Note: the PDK is modified. The flow below ran on IHP SG13G2 with a modified .lib file, in which the cells' delays, pin capacitances and power were randomly rescaled. The results are therefore not those of the original IHP SG13G2. The other PDK files (.lef, .gds, wire RC) are unchanged.

**src/rtl/srl64_tap_reg_if.sv**
```systemverilog
// Serial-in / tap-select bus for the 64-deep SRL delay line.
// The master drives shift control and tap address; the slave returns taps.
interface srl64_tap_reg_if;
    logic       CE;
    logic       D;
    logic [5:0] A;
    logic       Q;
    logic       Q_VLD;
    logic       Q63;

    modport master (
        output CE,
        output D,
        output A,
        input  Q,
        input  Q_VLD,
        input  Q63
    );

    modport slave (
        input  CE,
        input  D,
        input  A,
        output Q,
        output Q_VLD,
        output Q63
    );
endinterface

```
**src/rtl/srl64_tap_reg.sv**
```systemverilog
// 64-deep addressable SRL delay line: two cascaded 32-bit sections,
// a MUXF7-style section select on A[5], and an optional output flop.
module srl64_tap_reg #(
    parameter logic [63:0] INIT  = 64'h0,
    parameter logic        SRVAL = 1'b0,
    parameter int          OREG  = 1
) (
    input  logic             C,
    input  logic             R,
    srl64_tap_reg_if.slave   bus
);

    localparam logic [6:0] CNT_MAX = 7'd64;

    // SRL contents are power-up initialised only, never reset.
    logic [31:0] sr_lo = INIT[31:0];
    logic [31:0] sr_hi = INIT[63:32];
    logic [6:0]  cnt   = 7'd0;

    logic [4:0]  sub_a;
    logic        sel_hi;
    logic        lo;
    logic        hi;
    logic        tap;
    logic        vld;

    always_ff @(posedge C) begin
        if (bus.CE) begin
            sr_lo <= {sr_lo[30:0], bus.D};
            sr_hi <= {sr_hi[30:0], sr_lo[31]};
        end
    end

    always_ff @(posedge C) begin
        if (R) begin
            cnt <= 7'd0;
        end else if (bus.CE && (cnt < CNT_MAX)) begin
            cnt <= cnt + 7'd1;
        end
    end

    assign sub_a  = bus.A[4:0];
    assign sel_hi = bus.A[5];
    assign lo     = sr_lo[sub_a];
    assign hi     = sr_hi[sub_a];
    assign tap    = sel_hi ? hi : lo;
    assign vld    = (cnt > {1'b0, bus.A});

    assign bus.Q63 = sr_hi[31];

    generate
        if (OREG != 0) begin : g_oreg
            logic q_r;
            logic q_vld_r;

            always_ff @(posedge C) begin
                if (R) begin
                    q_r     <= SRVAL;
                    q_vld_r <= 1'b0;
                end else begin
                    q_r     <= tap;
                    q_vld_r <= vld;
                end
            end

            assign bus.Q     = q_r;
            assign bus.Q_VLD = q_vld_r;
        end else begin : g_comb
            assign bus.Q     = tap;
            assign bus.Q_VLD = vld;
        end
    endgenerate

endmodule

```
**src/flat_wrapper.sv**
```systemverilog
// flat-port wrapper written by rule: the top's interface ports become plain ports
module srl64_tap_reg_flat 
#(
    parameter logic [63:0] INIT  = 64'h0,
    parameter logic        SRVAL = 1'b0,
    parameter int          OREG  = 1
)
  (C, R, bus_CE, bus_D, bus_A, bus_Q, bus_Q_VLD, bus_Q63);
  srl64_tap_reg_if bus_i ();
  input  logic C;
  input  logic R;
  input wire logic [$bits(bus_i.CE)-1:0] bus_CE;
  input wire logic [$bits(bus_i.D)-1:0] bus_D;
  input wire logic [$bits(bus_i.A)-1:0] bus_A;
  output wire logic [$bits(bus_i.Q)-1:0] bus_Q;
  output wire logic [$bits(bus_i.Q_VLD)-1:0] bus_Q_VLD;
  output wire logic [$bits(bus_i.Q63)-1:0] bus_Q63;
  assign bus_i.CE = bus_CE;
  assign bus_i.D = bus_D;
  assign bus_i.A = bus_A;
  assign bus_Q = bus_i.Q;
  assign bus_Q_VLD = bus_i.Q_VLD;
  assign bus_Q63 = bus_i.Q63;
  srl64_tap_reg #(.INIT(INIT), .SRVAL(SRVAL), .OREG(OREG)) u_core (.C(C), .R(R), .bus(bus_i));
endmodule
```
**config.mk**
```make
export PLATFORM = ihp-sg13g2
export DESIGN_NAME = srl64_tap_reg_flat
export DESIGN_NICKNAME = d
export VERILOG_FILES = /design/src/rtl/srl64_tap_reg_if.sv /design/src/rtl/srl64_tap_reg.sv /design/src/flat_wrapper.sv
export SDC_FILE = /design/constraint.sdc
export NUM_CORES = 1
export LEC_CHECK = 0
export ABC_AREA = 1
export BUFFER_PORTS_ARGS = -buffer_cell sg13g2_buf_2
export CAP_MARGIN = 40
export CORE_MARGIN = 17
export CORE_UTILIZATION = 50
export CTS_CLUSTER_DIAMETER = 150
export CTS_CLUSTER_SIZE = 7
export DETAILED_ROUTE_END_ITERATION = 10
export LIB_FILES = /design/modified/sg13g2_stdcell_typ_1p20V_25C.lib
export PLACE_DENSITY = 0.68
export SKIP_LAST_GASP = 1
export SYNTH_ARGS = -nofsm -noshare
export SYNTH_HDL_FRONTEND = slang
export SYNTH_SLANG_ARGS = --single-unit
```
**constraint.sdc**
```tcl
create_clock -name C -period 0.9 [get_ports C]
set_input_delay 0.045 -clock C [delete_from_list [all_inputs] [get_ports C]]
set_output_delay 0.045 -clock C [all_outputs]
set_load 0.01 [all_outputs]
```
**ihp-sg13g2_excerpts/config.mk**
```make
# From ihp-sg13g2/config.mk (excerpt)
# A value set with ?= is a default, which the design's own settings replace.
export DONT_USE_CELLS += \
sg13g2_lgcp_1 \
sg13g2_sighold \
sg13g2_slgcp_1 \
sg13g2_dfrbp_2
export MIN_ROUTING_LAYER    ?= Metal2
export MAX_ROUTING_LAYER    ?= Metal5
```
**ihp-sg13g2_excerpts/tech.lef**
```lef
# From ihp-sg13g2/lef/sg13g2_tech.lef (excerpt)
LAYER Metal2
  TYPE ROUTING ;
  DIRECTION VERTICAL ;
  PITCH 0.48 ;
  WIDTH 0.20 ;
END Metal2
LAYER Metal3
  TYPE ROUTING ;
  DIRECTION HORIZONTAL ;
  PITCH 0.42 ;
  WIDTH 0.20 ;
END Metal3
LAYER Metal4
  TYPE ROUTING ;
  DIRECTION VERTICAL ;
  PITCH 0.48 ;
  WIDTH 0.20 ;
END Metal4
LAYER Metal5
  TYPE ROUTING ;
  DIRECTION HORIZONTAL ;
  PITCH 0.42 ;
  WIDTH 0.20 ;
END Metal5
# From ihp-sg13g2/lef/sg13g2_stdcell.lef (excerpt)
SITE CoreSite
  CLASS CORE ;
  SIZE 0.48 BY 3.78 ;
END CoreSite
```
**ihp-sg13g2_excerpts/setRC.tcl**
```tcl
# From ihp-sg13g2/setRC.tcl (excerpt)
# kohm/um and pF/um, for estimates until the routed wires are extracted.
set_layer_rc -layer Metal2 -resistance 2.53519E-03 -capacitance 1.69121E-04
set_layer_rc -layer Metal3 -resistance 1.54329E-03 -capacitance 1.82832E-04
set_layer_rc -layer Metal4 -resistance 6.31424E-04 -capacitance 1.66454E-04
set_layer_rc -layer Metal5 -resistance 6.84051E-04 -capacitance 8.57431E-05
set_wire_rc -signal -resistance 2.07259E-03 -capacitance 1.73072E-04
set_wire_rc -clock -resistance 2.48603E-03 -capacitance 1.44812E-04
```
**ihp-sg13g2_excerpts/modified/cells.lib**
```liberty
/* Modified .lib (not the original IHP SG13G2 values) */
/* An excerpt, not the whole library; the values are the modified ones that the flow read. It holds,
   for a selection of cell families, the type with the most total area after synthesis. It also
   covers part of the worst setup path after synthesis. Delay tables are given for some arcs of that
   path, cut to the rows and columns near its slews and loads. Further tables are examples, with
   their first few index points only. Everything else is left out. */
/* /design/modified/sg13g2_stdcell_typ_1p20V_25C.lib (modified) */
library (sg13g2_stdcell_typ_1p20V_25C) {
  delay_model : table_lookup;
  capacitive_load_unit (1,pf);
  leakage_power_unit : "1pW";
  time_unit : "1ns";
  voltage_unit : "1V";
  nom_voltage : 1.2;
  power_lut_template (POWER_7x7ds1) {
    variable_1 : input_transition_time;
    variable_2 : total_output_net_capacitance;
  }
  lu_table_template (TIMING_DELAY_7x7ds1) {
    variable_1 : input_net_transition;
    variable_2 : total_output_net_capacitance;
  }
  power_lut_template (passive_POWER_7x1ds1) {
    variable_1 : input_transition_time;
  }
  cell (sg13g2_a21oi_1) {
    area : 9.072;
    cell_leakage_power : 207.203;
    pin (Y) {
      direction : "output";
      function : "!((A1*A2)+B1)";
      max_capacitance : 0.3;
    }
    pin (A1) {
      direction : "input";
      capacitance : 0.00268239;
      rise_capacitance : 0.00265747;
      fall_capacitance : 0.00270731;
    }
    pin (A2) {
      direction : "input";
      capacitance : 0.00271405;
      rise_capacitance : 0.00275528;
      fall_capacitance : 0.00267281;
    }
    pin (B1) {
      direction : "input";
      capacitance : 0.00256168;
      rise_capacitance : 0.00262443;
      fall_capacitance : 0.00249893;
    }
  }
  cell (sg13g2_a21oi_2) {
    area : 14.5152;
    pin (Y) {
      direction : "output";
      function : "!((A1*A2)+B1)";
      max_capacitance : 0.6;
      timing () {
        related_pin : "A1";
        timing_sense : negative_unate;
        timing_type : combinational;
        cell_rise (TIMING_DELAY_7x7ds1) {
          index_1 ("0.0186, 0.0966");
          index_2 ("0.001, 0.0468, 0.078");
          values ( \
            "0.0461043, 0.192802, 0.290522", \
            "0.0726817, 0.227764, 0.325982" \
          );
        }
      }
    }
    pin (A1) {
      direction : "input";
      capacitance : 0.00517361;
      rise_capacitance : 0.00512472;
      fall_capacitance : 0.00522248;
    }
    pin (A2) {
      direction : "input";
      capacitance : 0.00541145;
      rise_capacitance : 0.00549251;
      fall_capacitance : 0.00533039;
    }
    pin (B1) {
      direction : "input";
      capacitance : 0.0050197;
      rise_capacitance : 0.00514567;
      fall_capacitance : 0.00489372;
    }
  }
  cell (sg13g2_buf_1) {
    area : 7.2576;
    cell_leakage_power : 98.1821;
    pin (X) {
      direction : "output";
      function : "A";
      max_capacitance : 0.3;
      timing () {
        related_pin : "A";
        timing_sense : positive_unate;
        timing_type : combinational;
        cell_rise (TIMING_DELAY_7x7ds1) {
          index_1 ("0.0186, 0.0966");
          index_2 ("0.001, 0.0234");
          values ( \
            "0.0293235, 0.0680358", \
            "0.0489548, 0.0880445" \
          );
        }
      }
    }
    pin (A) {
      direction : "input";
      capacitance : 0.00221812;
      rise_capacitance : 0.00224688;
      fall_capacitance : 0.00218937;
    }
  }
  cell (sg13g2_dfrbpq_1) {
    area : 48.9888;
    cell_leakage_power : 454.359;
    pin (Q) {
      direction : "output";
      function : "IQ";
      max_capacitance : 0.3;
      timing () {
        related_pin : "CLK";
        timing_sense : non_unate;
        timing_type : rising_edge;
        cell_rise (TIMING_DELAY_7x7ds1) {
          index_1 ("0.0186, 0.0966");
          index_2 ("0.001, 0.0234, 0.039");
          values ( \
            "0.176633, 0.250358, 0.299305", \
            "0.219088, 0.293463, 0.342541" \
          );
        }
      }
    }
    pin (CLK) {
      direction : "input";
      capacitance : 0.0026312;
      rise_capacitance : 0.00282088;
      fall_capacitance : 0.00240989;
      internal_power () {
        rise_power (passive_POWER_7x1ds1) {
          index_1 ("0.0186, 0.0966, 0.174");
          values ( \
            "0.00994212, 0.00959445, 0.00961821" \
          );
        }
      }
    }
    pin (D) {
      direction : "input";
      capacitance : 0.00134864;
      rise_capacitance : 0.00133905;
      fall_capacitance : 0.00135823;
    }
    pin (RESET_B) {
      direction : "input";
      capacitance : 0.00483233;
      rise_capacitance : 0.00484176;
      fall_capacitance : 0.00482446;
    }
    ff (IQ,IQN) {
      clear : "RESET_B'";
      clocked_on : "CLK";
      next_state : "D";
    }
  }
  cell (sg13g2_inv_1) {
    area : 5.4432;
    cell_leakage_power : 107.105;
    pin (Y) {
      direction : "output";
      function : "!(A)";
      max_capacitance : 0.3;
    }
    pin (A) {
      direction : "input";
      capacitance : 0.00240866;
      rise_capacitance : 0.00245213;
      fall_capacitance : 0.0023652;
    }
  }
  cell (sg13g2_inv_2) {
    area : 7.2576;
    pin (Y) {
      direction : "output";
      function : "!(A)";
      max_capacitance : 0.6;
      timing () {
        related_pin : "A";
        timing_sense : negative_unate;
        timing_type : combinational;
        cell_fall (TIMING_DELAY_7x7ds1) {
          index_1 ("0.0186, 0.0966, 0.174");
          index_2 ("0.001, 0.0468");
          values ( \
            "0.012458, 0.0516002", \
            "0.024637, 0.0844193", \
            "0.0309328, 0.108857" \
          );
        }
      }
    }
    pin (A) {
      direction : "input";
      capacitance : 0.0047669;
      rise_capacitance : 0.00485218;
      fall_capacitance : 0.00468161;
    }
  }
  cell (sg13g2_mux2_1) {
    area : 18.144;
    cell_leakage_power : 256.193;
    pin (X) {
      direction : "output";
      function : "(!S*A0)+(S*A1)";
      max_capacitance : 0.3;
      timing () {
        related_pin : "A0";
        timing_sense : positive_unate;
        timing_type : combinational;
        cell_rise (TIMING_DELAY_7x7ds1) {
          index_1 ("0.0186, 0.0966, 0.174");
          index_2 ("0.001, 0.0234");
          values ( \
            "0.0528785, 0.100146", \
            "0.0766482, 0.124138", \
            "0.0928234, 0.140911" \
          );
        }
      }
      internal_power () {
        related_pin : "S";
        rise_power (POWER_7x7ds1) {
          index_1 ("0.0186, 0.0966");
          index_2 ("0.001, 0.0234");
          values ( \
            "0.00916754, 0.00955194", \
            "0.00907528, 0.0094402" \
          );
        }
      }
    }
    pin (A0) {
      direction : "input";
      capacitance : 0.00269713;
      rise_capacitance : 0.00273832;
      fall_capacitance : 0.00265594;
    }
    pin (A1) {
      direction : "input";
      capacitance : 0.00279807;
      rise_capacitance : 0.00283909;
      fall_capacitance : 0.00275705;
    }
    pin (S) {
      direction : "input";
      capacitance : 0.0048988;
      rise_capacitance : 0.00494369;
      fall_capacitance : 0.00485391;
    }
  }
  cell (sg13g2_nand2_1) {
    area : 7.2576;
    cell_leakage_power : 70.6837;
    pin (Y) {
      direction : "output";
      function : "!(A*B)";
      max_capacitance : 0.3;
    }
    pin (A) {
      direction : "input";
      capacitance : 0.00213559;
      rise_capacitance : 0.00216645;
      fall_capacitance : 0.00210472;
    }
    pin (B) {
      direction : "input";
      capacitance : 0.00220381;
      rise_capacitance : 0.00229106;
      fall_capacitance : 0.00211655;
    }
  }
  cell (sg13g2_nand2_2) {
    area : 10.8864;
    pin (Y) {
      direction : "output";
      function : "!(A*B)";
      max_capacitance : 0.6;
      timing () {
        related_pin : "A";
        timing_sense : negative_unate;
        timing_type : combinational;
        cell_fall (TIMING_DELAY_7x7ds1) {
          index_1 ("0.0186, 0.0966, 0.174");
          index_2 ("0.001, 0.0468");
          values ( \
            "0.0297021, 0.137481", \
            "0.0520707, 0.181777", \
            "0.0646916, 0.220252" \
          );
        }
      }
    }
    pin (A) {
      direction : "input";
      capacitance : 0.0041378;
      rise_capacitance : 0.00420632;
      fall_capacitance : 0.00406928;
    }
    pin (B) {
      direction : "input";
      capacitance : 0.00422772;
      rise_capacitance : 0.00440471;
      fall_capacitance : 0.00405072;
    }
  }
  cell (sg13g2_nor2_1) {
    area : 7.2576;
    cell_leakage_power : 72.9727;
    pin (Y) {
      direction : "output";
      function : "!(A+B)";
      max_capacitance : 0.3;
      internal_power () {
        related_pin : "B";
        rise_power (POWER_7x7ds1) {
          index_1 ("0.0186, 0.0966, 0.174");
          index_2 ("0.001, 0.0234, 0.039");
          values ( \
            "0.00135263, 0.00160562, 0.00160714", \
            "0.00130212, 0.00145224, 0.00147375", \
            "0.00139542, 0.00143885, 0.00145038" \
          );
        }
      }
    }
    pin (A) {
      direction : "input";
      capacitance : 0.00322312;
      rise_capacitance : 0.00319291;
      fall_capacitance : 0.00325333;
    }
    pin (B) {
      direction : "input";
      capacitance : 0.0030942;
      rise_capacitance : 0.00317234;
      fall_capacitance : 0.00301606;
    }
  }
  cell (sg13g2_nor2_2) {
    area : 10.8864;
    pin (Y) {
      direction : "output";
      function : "!(A+B)";
      max_capacitance : 0.3;
      timing () {
        related_pin : "B";
        timing_sense : negative_unate;
        timing_type : combinational;
        cell_rise (TIMING_DELAY_7x7ds1) {
          index_1 ("0.0186, 0.0966, 0.174");
          index_2 ("0.001, 0.0234");
          values ( \
            "0.0192578, 0.0615767", \
            "0.0319826, 0.08261", \
            "0.0385305, 0.1002" \
          );
        }
      }
    }
    pin (A) {
      direction : "input";
      capacitance : 0.00615152;
      rise_capacitance : 0.00610306;
      fall_capacitance : 0.00619998;
    }
    pin (B) {
      direction : "input";
      capacitance : 0.00594058;
      rise_capacitance : 0.00609619;
      fall_capacitance : 0.00578496;
    }
  }
  cell (sg13g2_o21ai_1) {
    area : 9.072;
    cell_leakage_power : 170.964;
    pin (Y) {
      direction : "output";
      function : "!((A1+A2)*B1)";
      max_capacitance : 0.3;
      timing () {
        related_pin : "A1";
        timing_sense : negative_unate;
        timing_type : combinational;
        cell_rise (TIMING_DELAY_7x7ds1) {
          index_1 ("0.0186, 0.0966, 0.174");
          index_2 ("0.001, 0.0234");
          values ( \
            "0.0414417, 0.138649", \
            "0.0591159, 0.15874", \
            "0.0706081, 0.175934" \
          );
        }
      }
    }
    pin (A1) {
      direction : "input";
      capacitance : 0.00350641;
      rise_capacitance : 0.00360275;
      fall_capacitance : 0.00341008;
    }
    pin (A2) {
      direction : "input";
      capacitance : 0.00347422;
      rise_capacitance : 0.00366864;
      fall_capacitance : 0.00327981;
    }
    pin (B1) {
      direction : "input";
      capacitance : 0.00333802;
      rise_capacitance : 0.0034316;
      fall_capacitance : 0.00324443;
    }
  }
  cell (sg13g2_tiehi) {
    area : 7.2576;
    cell_leakage_power : 53.4208;
    pin (L_HI) {
      direction : "output";
      function : "1";
    }
  }
}
```
Results with the modified .lib:
# == After elaboration in Yosys (flattened, before gate mapping) ==
# Index checks and enable logic that the tools add are counted.
# totals
regBits,73
input_bits,10
out_inout_bits,3
elab_cells,15
# op_classes
addsub,1
n_lt_le_gt_ge,3
muxes,5
reduce_logical,1
# ops
cell,n
1-bit binary-select mux with 5-bit select,2
"7-bit by 1-bit adder with 7-bit output, second input constant",1
7-bit by 6-bit greater-than comparator with 1-bit output,1
"7-bit less-than comparator, second input constant",1
"5-bit by 6-bit less-than comparator with 1-bit output, second input constant",1
1-bit two-way mux,3
1-bit logical AND,1

# == Longest topological paths before layout ==
# logic_depth
ltp_word,3
ltp_mapped,12
depth_no_buf,10

# == Worst setup path after synthesis ==
# OpenSTA, ideal clock, no wires.
# synth_timing
kind,reg-to-reg
startpoint,reg u_core.cnt[0]
endpoint,reg u_core.cnt[6]
setup_ns,0.136
arrival_ns,0.592
t_required_ns,0.764
slack_ns,0.171
path_stages_with_launch,9
n_path_buf,0
period_less_slack_ns,0.729
path_cell_list,dfrbpq_1 > inv_2 > nor3_2 > nand2_2 > nor2_2 > nand2_2 > nor2_2 > nand2_2 > a21oi_2
# synth_via
elab_chain_cells,2
word_cells_on_any_way,3
classes_between,1 x add/sub; 1 x order compare; 1 x reduce/logical
# synth_lines
item,line,rtl
start: declaration,srl64_tap_reg.sv:18,logic [6:0] cnt = 7'd0;
start signal: assignment,srl64_tap_reg.sv:38,cnt <= cnt + 7'd1;
7-bit less-than comparator,srl64_tap_reg.sv:37,end else if (bus.CE && (cnt < CNT_MAX)) begin
1-bit logical AND,srl64_tap_reg.sv:37,
# Parallel ways exist; a longest one is shown, timed or not.
# A chain may end at the register's enable or synchronous reset.

# == Worst setup path in the final report ==
# Same ends and word-level chain as after synthesis.

# == Cells and area after synthesis, for the excerpt's cell types ==
# synth_cells_by_type
lib_cell,n,area_um2
dfrbpq_1,73,3576.2
mux2_1,34,616.9
nor2_1,80,580.6
o21ai_1,30,272.2
inv_1,38,206.8
nand2_1,26,188.7
buf_1,10,72.6
a21oi_1,6,54.4
nand2_2,3,32.7
nor2_2,2,21.8
a21oi_2,1,14.5
inv_2,2,14.5
tiehi,1,7.3
other types (9),86,856.2
all cells,392,6515.4

# == Cell delays on the worst setup path before layout ==
# OpenSTA, ideal clock, no wires.
# synth_path_start
kind,reg-to-reg
launch_clock_arrival_ns,0.0000
# synth_path_arcs
lib_cell,arc,edge_in_out,input_transition_ns,load_pF,arc_delay_ns
dfrbpq_1,CLK->Q,rise->rise,0.0000,0.0080,0.1896
inv_2,A->Y,rise->fall,0.0499,0.0093,0.0260
nor3_2,B->Y,fall->rise,0.0185,0.0105,0.0665
nand2_2,A->Y,rise->fall,0.0638,0.0082,0.0615
nor2_2,B->Y,fall->rise,0.0476,0.0106,0.0434
nand2_2,A->Y,rise->fall,0.0407,0.0082,0.0538
nor2_2,B->Y,fall->rise,0.0444,0.0111,0.0437
nand2_2,A->Y,rise->fall,0.0416,0.0076,0.0527
a21oi_2,A1->Y,fall->rise,0.0418,0.0013,0.0551
# synth_path_end
arrival_ns,0.5924
t_required_ns,0.7637
slack_ns,0.1713

Results with the modified .lib:
==> impl_metrics.csv <==
group,metric,value,unit
timing,slew_viol_final,0,
timing,setup_violations,0,
worst_setup_path,cp.depth,8,
timing,fin_tns_setup,0,ns
yosys,syn_avg_cell_area,16.62,um2
placed_design,place.gp.congestion,0.4475,
clocking,clk_pin_slew,0.02,ns
yosys,synth-compound-area-share,5.901,%
worst_setup_path,r2r-start,"u_core.cnt[0]",
cells_and_area,finalNetCount,517,
worst_setup_path,cpLargestDelayFamily,"simple AND/OR/NAND/NOR gates",
worst_setup_path,worstSetupStartpointType,"register",
global_route,grt_pass1_vias,2840,
floorplanning,io_pins,13,
cells_and_area,area.growth.synth_to_final,17.49,%
clocking,clockRootBuffer,"buf_4",
worst_setup_path,r2r.worst_path.cells,8,
worst_setup_path,cp_max_fo,3,
cells_and_area,n_antenna_cell,0,
timing,clock_skew,0.001705,ns
global_route,grt_pass1_wl,16930,um
worst_setup_path,crit_end,"u_core.cnt[6]",
detailed_routing,drt-wirelength-per-cell,19.11,um
timing,grt_setup_unrepaired,"false",
clocking,clkSinkCount,73,
detailed_routing,drtAntennaViolNets,0,
floorplanning,die_y,148.2,um
worst_setup_path,path_buf_inv,1,
timing,fmax,1262,MHz
floorplanning,initial_core_util,52.25,%
cells_and_area,drive_gt1_share,9.570,%
cells_and_area,mostFrequentLayoutCell,"nor2_1",
detailed_routing,vias,2699,
floorplanning,core,12470,um2
clocking,ctsResizeCount,0,
detailed_routing,routed_via_density,5.271,
power_and_ir_drop,max-vdd-ir-drop,0.008706,V
worst_setup_path,worstPathArrival,0.83,ns
detailed_routing,drc,0,
global_route,grt_max_degree,17,
worst_setup_path,crit_path_top_delay_cell,"dfrbpq_1",
yosys,ys_warn_count,1,
yosys,netlist_instances,392,
worst_setup_path,worstPathCellList,"inv_2 -> nor3_2 -> nand2_2 -> nor2_2 -> nand2_2 -> nor2_2 -> nand2_2 -> a21oi_2",
worst_setup_path,critPathKind,"register to register",
detailed_routing,routed_wl,9784,um
detailed_routing,drtPass1Iterations,4,
cells_and_area,seq_area,3576,um2
timing,worst_pin_slew,0.1330,ns
power_and_ir_drop,power_density,1100,nW/um2
yosys,ys_types,22,
floorplanning,num_tap_cells,0,
clocking,clock_latency,0.18,ns
yosys,seq_area_frac_synth,54.89,%
worst_setup_path,crit_top_cell,"nand2_2",
global_route,grt_usage,6.834,%
worst_setup_path,reg2reg_to,"u_core.cnt[6]",
flow_run,drv_cap,0,
floorplanning,std_cell_rows,29,
floorplanning,dieArea,21950,um2
worst_setup_path,rrSetupSlack,0.11,ns
yosys,synth-simple-area-share,22.36,%
clocking,cts_tree,"built",
placed_design,dp_cells,486,
power_and_ir_drop,leakagePower,0.3107,uW
timing,finalCriticalPeriod,0.7922,ns
placed_design,place.port_buffers,12,
status,status,"complete, but fails checks",
yosys,synthXorXnorAreaFrac,0,%
global_route,grt-ovfl-total,0,
min_path,min_path_type,"input port to register",
yosys,synth_area,6516,um2
yosys,ys_ff_latch,73,
timing,hold_violations,0,
worst_setup_path,cp_slowest_stage_delay,0.20,ns
clocking,cts_inserted_buffers,17,
worst_setup_path,cp.required,0.94,ns
clocking,h-tree-depth,4,
cells_and_area,fill_cells,675,
timing,period_share,88.03,%
detailed_routing,drt_first_iter_violations,163,
clocking,clockBufferDepth,2,
placed_design,dp_hpwl,7590,um
floorplanning,dieWidth,148.2,um
timing,drv_fanout,1,
cells_and_area,multi_input_area,2459,um2
global_route,antenna_found_initial,0,
worst_setup_path,end_kind,"register",
status,violations,"max-fanout violations",
yosys,synth_comb_area_leader,"simple AND/OR/NAND/NOR gates",
cells_and_area,layout.cells.non_filler,512,
cells_and_area,final_cell_mix,"80 x nor2_1, 73 x dfrbpq_1, 73 x tiehi",
timing,slew-limit-headroom,94.70,%
yosys,muxShareOfSynthArea,9.468,%
worst_setup_path,startpoint,"u_core.cnt[0]",
how the worst min path moves through the flow:
stage                     slack, ns      from                to  depth (start not counted)
after floorplan                 0.1         R  u_core.bus.Q_VLD                          1
after global placement         0.17         R     u_core.cnt[1]                          2
final                          0.03  bus_A[5]      u_core.bus.Q                          4
after detailed placement       0.17         R  u_core.bus.Q_VLD                          2
after global routing           0.03  bus_A[5]      u_core.bus.Q                          4
after CTS                      0.02  bus_A[5]      u_core.bus.Q                          4
layer usage:
| metal | wire [um] | share of wire [%] | vias up | global-route usage, % |
|---|---|---|---|---|
| Metal1 | - | - | 1508 | - |
| Metal2 | 5448 | 56 | 1152 | 17.73 |
| Metal3 | 4100 | 42 | 39 | 10.26 |
| Metal4 | 235 | 2.4 | 0 | 0.2302 |
| Metal5 | 0 | 0 | - | 0 |
cells by family after synthesis:
group | after synthesis
AND/OR/NAND/NOR | 180
other | 1
AO/OA/AOI/OAI | 41
multiplexers | 34
buffers and inverters | 63
flip-flops | 73
synthesized netlist by cell type (all sizes together):
library cell / n / area (um2)
nor3: 65 / 596.9
mux2: 34 / 616.9
tiehi: 1 / 7.258
dfrbpq: 73 / 3576
nor2b: 4 / 36.29
o21ai: 30 / 272.2
nand2: 29 / 221.4
inv: 42 / 250.4
nor2: 82 / 602.4
a22oi: 4 / 43.39
buf: 21 / 223.2
a21oi: 7 / 68.95
power breakdown:
group	internal (uW)	total, uW	switching, uW
logic	502	1010	509
registers	5020	5400	381
clock network	1160	2010	842
final cells by class:
type	instances	share of cell area, %
Clock buffer	24	5.949
Inverter	42	3.271
Multi-Input combinational cell	255	32.12
Sequential cell	73	46.72
Tie cell	73	6.921
Timing Repair Buffer	45	5.025
state kept, by name, indices dropped and copies added (netlist names):
register and cells:
u_core.bus.Q 1, u_core.bus.Q_VLD 1, u_core.cnt 7, u_core.sr_lo 32, u_core.sr_hi 32
through the flow:
stage                     utilization, %  setup WS (ns)  hold WS, ns  power (uW)  cell area [um2]
after floorplan                        -         0.1713      0.09624        6096             7038
after global placement             57.47         0.1397       0.1727        6388             7167
after detailed placement           57.47         0.1092       0.1738        6432             7167
after CTS                          61.39         0.1021      0.02206        8491             7655
after global routing               61.39       0.008627      0.02620        8883             7655
final                              61.39         0.1078      0.02821        8423             7655
worst register-to-register path: stages, from the launching register on:
cell and delay, ns:
dfrbpq_1 0.20, inv_2 0.03, nor3_2 0.07, nand2_2 0.07, nor2_2 0.05, nand2_2 0.06
nor2_2 0.05, nand2_2 0.06, a21oi_2 0.07
repair_timing:
item | 4_1_cts | 5_1_grt
setup buffers | 0 | 0
hold buffers | 2 | 0
endpoints found under the hold margin | 8 | 0
(Power assumes the default switching activity.)
